File: src/rtl/processador_pkg.sv
// Shared definitions for the processor control units: opcodes and the
// memory-control state encoding.
package processador_pkg;

  localparam logic [3:0] OP_STORE   = 4'b1100;
  localparam logic [3:0] OP_LOADLED = 4'b1101;
  localparam logic [3:0] OP_LOADA   = 4'b1110;

  typedef enum logic [1:0] {
    ST_IDLE,
    ST_MEM,
    ST_DONE
  } estado_t;

  function automatic logic eh_acesso_mem(input logic [3:0] op);
    return (op == OP_STORE) || (op == OP_LOADLED) || (op == OP_LOADA);
  endfunction

endpackage

File: src/rtl/contador_timeout.sv
// Loadable down-counter with clear and enable; expirou flags terminal count.
module contador_timeout #(
  parameter int W = 4
) (
  input  logic         clock,
  input  logic         reset_n,
  input  logic         clear,
  input  logic         load,
  input  logic         enable,
  input  logic [W-1:0] valor,
  output logic         expirou
);

  logic [W-1:0] contagem;

  always_ff @(posedge clock or negedge reset_n) begin
    if (!reset_n) begin
      contagem <= '0;
    end else if (clear) begin
      contagem <= '0;
    end else if (load) begin
      contagem <= valor;
    end else if (enable && (contagem != '0)) begin
      contagem <= contagem - 1'b1;
    end
  end

  assign expirou = (contagem == '0);

endmodule

File: src/rtl/unidade_controle_mem.sv
// Memory-side control unit: accepts an instruction, runs one handshaked RAM
// access with optional timeout, and routes read data to the LEDs or register A.
//
// state   | meaning
// IDLE    | instr_ready high, waiting for instr_valid
// MEM     | mem_req held until mem_ack or timeout
// DONE    | one-cycle done (and variacao on a good LOADA)
module unidade_controle_mem #(
  parameter int DATA_W  = 8,
  parameter int ADDR_W  = 4,
  parameter int TIMEOUT = 15
) (
  input  logic              clock,
  input  logic              reset_n,
  input  logic              instr_valid,
  output logic              instr_ready,
  input  logic [3:0]        opcode,
  input  logic [ADDR_W-1:0] operando,
  input  logic [DATA_W-1:0] regSaidaULA,
  output logic              mem_req,
  output logic              mem_we,
  output logic [ADDR_W-1:0] mem_addr,
  output logic [DATA_W-1:0] dataInMem,
  input  logic [DATA_W-1:0] dataOutMem,
  input  logic              mem_ack,
  output logic [DATA_W-1:0] ledSaidaMem,
  output logic [DATA_W-1:0] reg_a_data,
  output logic              variacao,
  output logic              done,
  output logic              erro
);

  import processador_pkg::*;

  estado_t    estado;
  logic [3:0] op_q;
  logic       aceita;
  logic       expirou;

  assign aceita = (estado == ST_IDLE) && instr_ready && instr_valid;

  generate
    if (TIMEOUT > 0) begin : g_timeout
      localparam int CNT_W = $clog2(TIMEOUT + 1);
      // Loaded with TIMEOUT-1 so terminal count lands in the last allowed MEM cycle.
      contador_timeout #(.W(CNT_W)) u_contador (
        .clock   (clock),
        .reset_n (reset_n),
        .clear   (estado == ST_DONE),
        .load    (aceita),
        .enable  (estado == ST_MEM),
        .valor   (CNT_W'(TIMEOUT - 1)),
        .expirou (expirou)
      );
    end else begin : g_sem_timeout
      assign expirou = 1'b0;
    end
  endgenerate

  always_ff @(posedge clock or negedge reset_n) begin
    if (!reset_n) begin
      estado      <= ST_IDLE;
      op_q        <= '0;
      instr_ready <= 1'b0;
      mem_req     <= 1'b0;
      mem_we      <= 1'b0;
      mem_addr    <= '0;
      dataInMem   <= '0;
      ledSaidaMem <= '0;
      reg_a_data  <= '0;
      variacao    <= 1'b0;
      done        <= 1'b0;
      erro        <= 1'b0;
    end else begin
      done     <= 1'b0;
      variacao <= 1'b0;
      case (estado)
        ST_IDLE: begin
          if (aceita) begin
            instr_ready <= 1'b0;
            op_q        <= opcode;
            mem_addr    <= operando;
            dataInMem   <= regSaidaULA;
            erro        <= 1'b0;
            if (eh_acesso_mem(opcode)) begin
              mem_req <= 1'b1;
              mem_we  <= (opcode == OP_STORE);
              estado  <= ST_MEM;
            end else begin
              done   <= 1'b1;
              estado <= ST_DONE;
            end
          end else begin
            instr_ready <= 1'b1;
          end
        end
        ST_MEM: begin
          // Ack is checked first so an ack on the terminal-count cycle still succeeds.
          if (mem_ack) begin
            mem_req <= 1'b0;
            done    <= 1'b1;
            estado  <= ST_DONE;
            if (op_q == OP_LOADLED) begin
              ledSaidaMem <= dataOutMem;
            end else if (op_q == OP_LOADA) begin
              reg_a_data <= dataOutMem;
              variacao   <= 1'b1;
            end
          end else if (expirou) begin
            mem_req <= 1'b0;
            erro    <= 1'b1;
            done    <= 1'b1;
            estado  <= ST_DONE;
          end
        end
        ST_DONE: begin
          instr_ready <= 1'b1;
          estado      <= ST_IDLE;
        end
        default: begin
          estado <= ST_IDLE;
        end
      endcase
    end
  end

endmodule

File: config.mk
export PLATFORM = asap7
export DESIGN_NAME = unidade_controle_mem
export DESIGN_NICKNAME = d
export VERILOG_FILES = /design/src/rtl/processador_pkg.sv /design/src/rtl/contador_timeout.sv /design/src/rtl/unidade_controle_mem.sv
export SDC_FILE = /design/constraint.sdc
export NUM_CORES = 1
export LEC_CHECK = 0
export ABC_AREA = 0
export BUFFER_PORTS_ARGS = -buffer_cell BUFx2_ASAP7_75t_R
export CORE_MARGIN = 1.5
export CORE_UTILIZATION = 53
export CORNER = BC
export CTS_CLUSTER_SIZE = 24
export DETAILED_ROUTE_END_ITERATION = 16
export PLACE_DENSITY = 0.84
export SLEW_MARGIN = 20
export SYNTH_ARGS = -nofsm -noshare
export SYNTH_HDL_FRONTEND = slang
export SYNTH_SLANG_ARGS = --single-unit
File: constraint.sdc
# times in ps, capacitances in fF
create_clock -name clock -period 235 [get_ports clock]
set_clock_uncertainty 10 [all_clocks]
set_input_delay 23.5 -clock clock [delete_from_list [all_inputs] [get_ports clock]]
set_output_delay 23.5 -clock clock [all_outputs]
set_load 1 [all_outputs]
### Word-level counts from Yosys, hierarchy flattened

Index checks and enable logic that the tools add are counted.

* add/subtract/negate cells: 1
* equality and inequality tests: 12
* mux-type cells: 28
* bitwise operators: 1
* reduce and logical (&&, ||, !) cells: 18

Operator list (number)
* equality test 4 bit, second input constant: 5
* two-way mux 1 bit: 16
* two-way mux 4 bit: 3
* AND reduction 4 bit: 3
* two-way mux 2 bit: 4
* case mux 1 bit (2 select lines): 4
* != test 2 bit, second input constant: 3
* AND reduction 3 bit: 2
* logical NOT 4 bit: 1
* case mux 2 bit (2 select lines): 1
* AND reduction 2 bit: 2
* nonzero test 2 bit: 2
* nonzero test 4 bit: 1
* subtractor 4 x 1 -> 4 bit, second input constant: 1
* logical AND 1 bit: 3
* != test 3 bit, second input constant: 1
* nonzero test 3 bit: 1
* equality test 2 x 1 -> 1 bit, second input constant: 1
* equality test 2 bit, second input constant: 1
* logical NOT 2 bit: 1
* logical OR 1 bit: 2
* != test 2 x 1 -> 1 bit, second input constant: 1
* inverter 1 bit: 1

* register bits after elaboration: 44
* input bits: 28

### Depth between registers and ports, before layout

Gate-level depths: netlist (run 1).

* word-level depth: 6
* depth in mapped cells: 7
* gate-level depth less buffers: 4

### By module

A second synthesis (run 1) with hierarchy kept.

* cell total of the unflattened synthesis: 201
* area total of the unflattened synthesis: 30.020 um^2

By module, submodules not included
* unidade_controle_mem: times used 1, cells each 174, area each 26.317 um^2
* contador_timeout: times used 1, cells each 27, area each 3.703 um^2

### Least setup slack after synthesis (run 1)

Ideal clock, no wire load.

* path kind: register -> register
* start: register estado[1]
* end: register ledSaidaMem[0]
* data arrival time: 159.2 ps
* slack: 51.2 ps
* cell stages (with the launch flop): 7
* buffers on the path: 2
* period minus slack after synthesis: 183.8 ps
* cells stage by stage: DFFASRHQNx1 -> INVx2 -> OR5x1 -> BUFx6f -> BUFx12f -> NOR2x2 -> OA21x2

* cells in the longest elaborated chain, start to end: 2

Ends and longest elaborated chain
* start: declaration: RTL line unidade_controle_mem.sv:35 `estado_t estado;`
* start signal: assignment: RTL line unidade_controle_mem.sv:62 `estado <= ST_IDLE;`
* start signal: assignment: RTL line unidade_controle_mem.sv:88 `estado <= ST_MEM;`
* start signal: assignment: RTL line unidade_controle_mem.sv:91 `estado <= ST_DONE;`
* equality test 2 x 1 -> 1 bit: RTL line unidade_controle_mem.sv:77 `case (estado)`
* AND reduction 3 bit (no line)
* end signal: assignment: RTL line unidade_controle_mem.sv:104 `ledSaidaMem <= dataOutMem;`
* end: declaration: RTL line unidade_controle_mem.sv:26 `output logic [DATA_W-1:0] ledSaidaMem,`

Every way passes these cells.
A chain may end at the register's enable or synchronous reset.

### Worst setup path in the final report (run 1)

* start: register estado[0]
* end: register mem_we

* cells in the longest elaborated chain, start to end: 4

Ends and longest elaborated chain
* logical NOT 2 bit (*): RTL line unidade_controle_mem.sv:40, unidade_controle_mem.sv:77
* logical AND 1 bit (2 in a row): RTL line unidade_controle_mem.sv:40 `assign aceita = (estado == ST_IDLE) && instr_ready && instr_valid;`
* AND reduction 3 bit (no line) (*)
* end signal: assignment: RTL line unidade_controle_mem.sv:87 `mem_we <= (opcode == OP_STORE);`
* end: declaration: RTL line unidade_controle_mem.sv:21 `output logic mem_we,`

Mark *: on every way between the ends. The rest lies on a longest branch, timed or not.

==> impl_metrics.ini, run 1 <==
[status]
status = finished, final reports clean

[detailed_routing]
drtAntennaViolNets = 0
first_iter_violations = 54
routed_wl_um = 634
vias = 2261
drc = 0
viasPerCell = 5.78
firstDrtPassIters = 4
wl_per_cell_um = 1.62

[floorplanning]
io_pins = 62
initial_core_util = 0.547
rows = 27
core_area_um2 = 53.9
fp.dieW_um = 10.5
die_y_um = 10.5
design.die.area_um2 = 109

[global_routing]
grt_pass1_wl_um = 1010
m2_usage = 0.147
grt.busiest_layer = M2
track_usage = 0.0719
grt_remaining_overflow = 0
gr-usage-m4 = 0.0318
grt_pass1_vias = 2141
use_m3 = 0.146
grt_max_degree = 45

[synth]
yosys.area_share.simple = 0.164
synth_top_area_cell = DFFASRHQNx1
synthTopCellsByArea = DFFASRHQNx1, OA21x2, INVx1
synth_area_um2 = 29.5
async_reset_ff_frac = 1.00
synth-seq-cells = 44
synth_common_cells = DFFASRHQNx1, INVx1, OA21x2
yosys_most_used_dff = DFFASRHQNx1
synth_fa_ha_area_frac = 0
yosysUniqueCellTypes = 26
synth.most_common_cell = DFFASRHQNx1
synth_top_cell_area_share = 0.565
synth-compound-area-share = 0.171
yosys_warnings = 1
post_synth_xor_area_fraction = 0
yosysSeqAreaShare = 0.565
synth_comb_area_leader = compound AO/OA/AOI/OAI gates
synthCells = 199
synth_area_per_cell_um2 = 0.148

[critical_path]
r2r_end = mem_we$_DFFE_PN0P_
cp_slowest_cell = DFFASRHQNx1
timing.reg2reg.setup_slack_ps = 19
setup.worst_path.end_class = flop
r2r_start = estado[0]$_DFFE_PN0P_
cp_cell_sequence = INVx2, OR4x1, OR4x1, BUFx2, OAI21x1, BUFx2
worstPathMaxFanout = 9
criticalPathCategory = flop to flop
critPathMaxStageDelay_ps = 67
cp-start-kind = flop
worstRegToRegCells = 6
arrival_ps = 236
required_ps = 255

[cells_and_area]
area_delta_synth_final_pct = 34.9
diodes = 0
drive_gt1_frac = 0.439
fin_area_um2 = 39.8
fin_util = 0.738
final.fill_count = 278
final_nets = 365

[clocking]
clk_root_buffer_cell = BUFx2
htree_levels = 2
postCtsSetupRepairBufs = 0
cts.sinks = 44
clockBufferDepth = 2
cts_inserted_buffers = 5
clk_pin_slew_ps = 27
cts_tree = done
clk_latency_ps = 39

[sta]
hold_viol = 0
grt_setup_unrepaired = no
fmax_ghz = 4.63
relSlewSlack = 0.560
period_share = 0.918
drv_slew = 0
tightestPinTransition_ps = 141
final-setup-viol-count = 0
tns_ps = 0
fin_crit_ps = 216

[job]
drv_cap = 0

[placed_design]
port_buffers = 61
placed_cell_area_um2 = 36.8
post-dp-hpwl_um = 475
place_congestion = 0.542

[pwr]
vdd.ir_drop.worst_uv = 5130
powerDensity_nw_per_um2 = 28800
p_leak_nw = 17.8

[worst_hold_path]
hp-class = input port to flop
hold_path_depth = 3
min_from = dataOutMem[4]
holdPathEnd = ledSaidaMem[4]$_DFFE_PN0P_
## metrics by stage
| stage | power, mW | std cells | hold slack [ps] | worst slack (ps) |
|---|---|---|---|---|
| floorplan | 0.834 | 242 | -3.40 | 51.2 |
| global placement | 0.981 | 353 | 28.2 | 40.0 |
| detailed placement | 0.989 | 353 | 29.8 | 36.5 |
| CTS | 1.15 | 385 | 0.0235 | 21.9 |
| global route | 1.19 | 391 | 0.413 | 14.8 |
| finish | 1.15 | 391 | 1.69 | 19.2 |
## cell type report
class	count	area (um^2)	area share
Tie cell	44	1.92	0.0484
Timing Repair Buffer	96	7.12	0.179
Sequential cell	44	16.7	0.419
Inverter	43	1.91	0.0480
Tap cell	54	1.57	0.0396
Clock buffer	7	0.714	0.0179
Multi-Input combinational cell	103	9.89	0.248
## timing repair
item / in CTS / in global routing
hold endpoints to repair: 24 / 9
resized for setup: 0 / 0
hold buffers: 25 / 6
## how the worst max path moves through the flow
stage	cells past startpoint	end	slack, ps	start
floorplan	6	ledSaidaMem[0]$_DFFE_PN0P_	51	estado[1]$_DFFE_PN0P_
global route	6	mem_we$_DFFE_PN0P_	15	estado[0]$_DFFE_PN0P_
detailed placement	5	op_q[0]$_DFFE_PN0P_	36	estado[0]$_DFFE_PN0P_
global placement	5	op_q[0]$_DFFE_PN0P_	40	estado[0]$_DFFE_PN0P_
CTS	6	mem_we$_DFFE_PN0P_	22	estado[0]$_DFFE_PN0P_
finish	6	mem_we$_DFFE_PN0P_	19	estado[0]$_DFFE_PN0P_
## power by group
part	internal, mW	leakage (nW)	switching, mW
Sequential	0.441	5.08	0.0636
Combinational	0.257	12.2	0.231
Clock	0.0671	0.522	0.0850
## worst max-delay path, delay by kind of cell, from the launching register on
family                 cells  cell delay (ps)
and+or+nand+nor            2               79
buffers and inverters      3               43
AOI/OAI and AO/OA          1                5
DFF                        1               67
## placed cells by master, fill, tap and decap left out, types with 3 or more instances in the layout
cell	count
BUFx3	3
INVx1	41
BUFx2	97
AND2x2	13
NOR2x1	3
NAND2x1	5
TIEHIx1	44
AO21x1	19
DFFASRHQNx1	44
OR2x2	3
AND3x1	4
OR3x1	18
OA21x2	25
## routing by layer
metal | wire length, um | part of all wire | vias up
M4 | 72 | 0.11 | 37
M7 | 0 | 0 | -
M5 | 31 | 0.049 | 0
M1 | - | - | 864
M6 | 0 | 0 | 0
M2 | 217 | 0.34 | 1203
M3 | 312 | 0.49 | 157
## sequential cells by signal (all words and copies together) (netlist names)
| signal | cells |
|---|---|
| g_timeout.u_contador.contagem | 4 |
| variacao | 1 |
| done | 1 |
| reg_a_data | 8 |
| erro | 1 |
| ledSaidaMem | 8 |
| mem_addr | 4 |
| op_q | 4 |
| mem_req | 1 |
| mem_we | 1 |
| dataInMem | 8 |
| estado | 2 |
| instr_ready | 1 |
## logic make-up after synthesis
logic type             after synthesis
AO/OA/AOI/OAI                       50
flip-flops                          44
buffers and inverters               51
AND/OR/NAND/NOR                     53
other                                1
Power figures use the tool's default switching activity.
==> run 2: changes to the inputs <==
--- a/config.mk
+++ b/config.mk
@@ -5,11 +5,12 @@
 export SDC_FILE = /design/constraint.sdc
 export NUM_CORES = 1
 export LEC_CHECK = 0
-export ABC_AREA = 0
+export ABC_AREA = 1
 export BUFFER_PORTS_ARGS = -buffer_cell BUFx2_ASAP7_75t_R
 export CORE_MARGIN = 1.5
-export CORE_UTILIZATION = 53
+export CORE_UTILIZATION = 55
 export CORNER = BC
+export CTS_CLUSTER_DIAMETER = 50
 export CTS_CLUSTER_SIZE = 24
 export DETAILED_ROUTE_END_ITERATION = 16
 export PLACE_DENSITY = 0.84
==> run 2 against run 1 <==
  * Sequential share of layout area decreased by 6.5 points
  * Area after synthesis increased by 25%
  * Sequential power decreased by 17%
  * Count of clock-buffer cells in the layout decreased by 2
  * Die area increased by 15%
  * Global-route usage increased by 0.078 points
  * Final cell count increased by 13%
  * Synthesized cell count increased by 21%
  * Worst hold slack got worse by 1.3 ps
  * Largest power group is now combinational cells
  * Highest routed layer unchanged
==> impl_metrics.ini, run 2 <==
[placed_design]
place_congestion = 0.531
port_buffers = 61
dp_cells = 394
pre_cts_ws_ps = 39.4
post-dp-hpwl_um = 528

[clocking]
clockBufferDepth = 2
cts_inserted_buffers = 5
clk_pin_slew_ps = 29
cts.sinks = 44
cts_tree = done
postCtsSetupRepairBufs = 0
clk_root_buffer_cell = BUFx2
clk_latency_ps = 41
htree_levels = 2
cts_resized = 0
postCtsHoldBufs = 35

[sta]
fmax_ghz = 4.94
period_share = 0.861
tns_ps = 0
hold_viol = 0
fin_crit_ps = 202
grt_setup_unrepaired = no
relSlewSlack = 0.524
setup_ws_ps = 32.6
final-setup-viol-count = 0
drv_slew = 0
tightestPinTransition_ps = 152

[cells_and_area]
area_delta_synth_final_pct = 27.7
final_nets = 409
top_regs = dataInMem: 8 flops, ledSaidaMem: 8 flops, reg_a_data: 8 flops
final.fill_count = 305
final_common_cell = BUFx2
diodes = 0
drive_gt1_frac = 0.382
final-seq-area_um2 = 16.7
multi_input_area_um2 = 16.4
finalNonFillerCells = 440
most-common-layout-cells = BUFx2, INVx1, DFFASRHQNx1, TIEHIx1, AOI21x1

[floorplanning]
initial_core_util = 0.579
core_area_um2 = 63.8
fp.dieW_um = 11.2
rows = 29
die_y_um = 11.2
io_pins = 62
design.die.area_um2 = 125

[detailed_routing]
drc = 0
routed_wl_um = 697
drtAntennaViolNets = 0
vias = 2588
first_iter_violations = 10
firstDrtPassIters = 4
viasPerCell = 5.88
wl_per_cell_um = 1.58

[job]
drv_cap = 0

[critical_path]
cpMostUsedCell = OAI21x1
worstPathMaxFanout = 18
setup.worst_path.end_class = flop
crit_buf_inv = 1
required_ps = 262
cp_slowest_cell = DFFASRHQNx1
criticalPathCategory = flop to flop
cp_top_family = flip-flops
critPathMaxStageDelay_ps = 66
arrival_ps = 229
cp-start-kind = flop
cp_cell_sequence = AND2x4, NAND2x2, INVx1, OAI21x1, OAI21x1

[synth]
synth_fa_ha_area_frac = 0
synth_area_per_cell_um2 = 0.154
yosys.area_share.simple = 0.291
synth-seq-cells = 44
post_synth_xor_area_fraction = 0.00434
synth_top_cell_area_share = 0.451
synth-compound-area-share = 0.147
yosys_warnings = 1
synth_common_cells = INVx1, DFFASRHQNx1, AOI21x1
synthCells = 240
synth_top_area_cell = DFFASRHQNx1
synth_area_um2 = 36.9
synthTopCellsByArea = DFFASRHQNx1, NOR3x2, AOI21x1
yosysUniqueCellTypes = 29
synth_comb_area_leader = simple AND/OR/NAND/NOR gates
async_reset_ff_frac = 1.00
synth.most_common_cell = INVx1
yosys_most_used_dff = DFFASRHQNx1
yosysSeqAreaShare = 0.451

[pwr]
p_leak_nw = 21.0
vdd.ir_drop.worst_uv = 7130
powerDensity_nw_per_um2 = 24000

[status]
status = finished, final reports clean

[global_routing]
grt_remaining_overflow = 0
track_usage = 0.0727
grt_max_degree = 45
grt_pass1_vias = 2531
grt_pass1_wl_um = 1180

[worst_hold_path]
hp-class = input port to asynchronous set/reset pin
run 2: power breakdown:
group	total (mW)	leakage [nW]	internal [mW]	switching, mW
sequential	0.421	4.75	0.372	0.0496
combinational	0.575	15.9	0.242	0.333
clock	0.133	0.364	0.0364	0.0966
run 2: final cells by class:
cell class	instances	area share
repair buffers	103	0.160
clock buffers	5	0.00773
flip-flops and latches	44	0.354
well taps	58	0.0359
clock inverters	3	0.00464
multi-input cells	134	0.347
inverters	49	0.0501
tie cells	44	0.0408
run 2: routing by layer:
metal,global-route usage,routed length (um)
M2,0.149,223
M3,0.159,375
M4,0.0190,57
M5,0.0250,40
M6,0,0
M7,0,0
run 2: cells by family after synthesis:
family | after synthesis
compound gates | 51
xor+xnor | 1
buf+inv | 61
flops | 44
other cells | 1
simple gates | 82
run 2: path summary, 6_finish.rpt:
| path | from | end | slack (ps) | cells past startpoint |
|---|---|---|---|---|
| max in group asynchronous | reset_n | reg_a_data[6]$_DFFE_PN0P_ | 175 | 2 |
| hold reg to reg | g_timeout.u_contador.contagem[1]$_DFFE_PN0P_ | g_timeout.u_contador.contagem[1]$_DFFE_PN0P_ | 34 | 1 |
| hold / removal | reset_n | dataInMem[0]$_DFFE_PN0P_ | 0.4 | 2 |
| setup reg to reg | estado[0]$_DFFE_PN0P_ | g_timeout.u_contador.contagem[3]$_DFFE_PN0P_ | 33 | 5 |
| min in group clock | mem_ack | estado[0]$_DFFE_PN0P_ | 1 | 4 |
| setup / recovery | estado[0]$_DFFE_PN0P_ | g_timeout.u_contador.contagem[3]$_DFFE_PN0P_ | 33 | 5 |
run 2: stage by stage:
stage	util	hold WS, ps	power [mW]	instance area (um^2)
detailed placement	0.686	24.5	0.990	43.8
global route	0.739	0.380	1.17	47.2
finish	0.739	0.423	1.13	47.2
CTS	0.735	0.0293	1.13	46.9
floorplan	-	-3.40	0.861	38.8
global placement	0.686	24.2	0.981	43.8
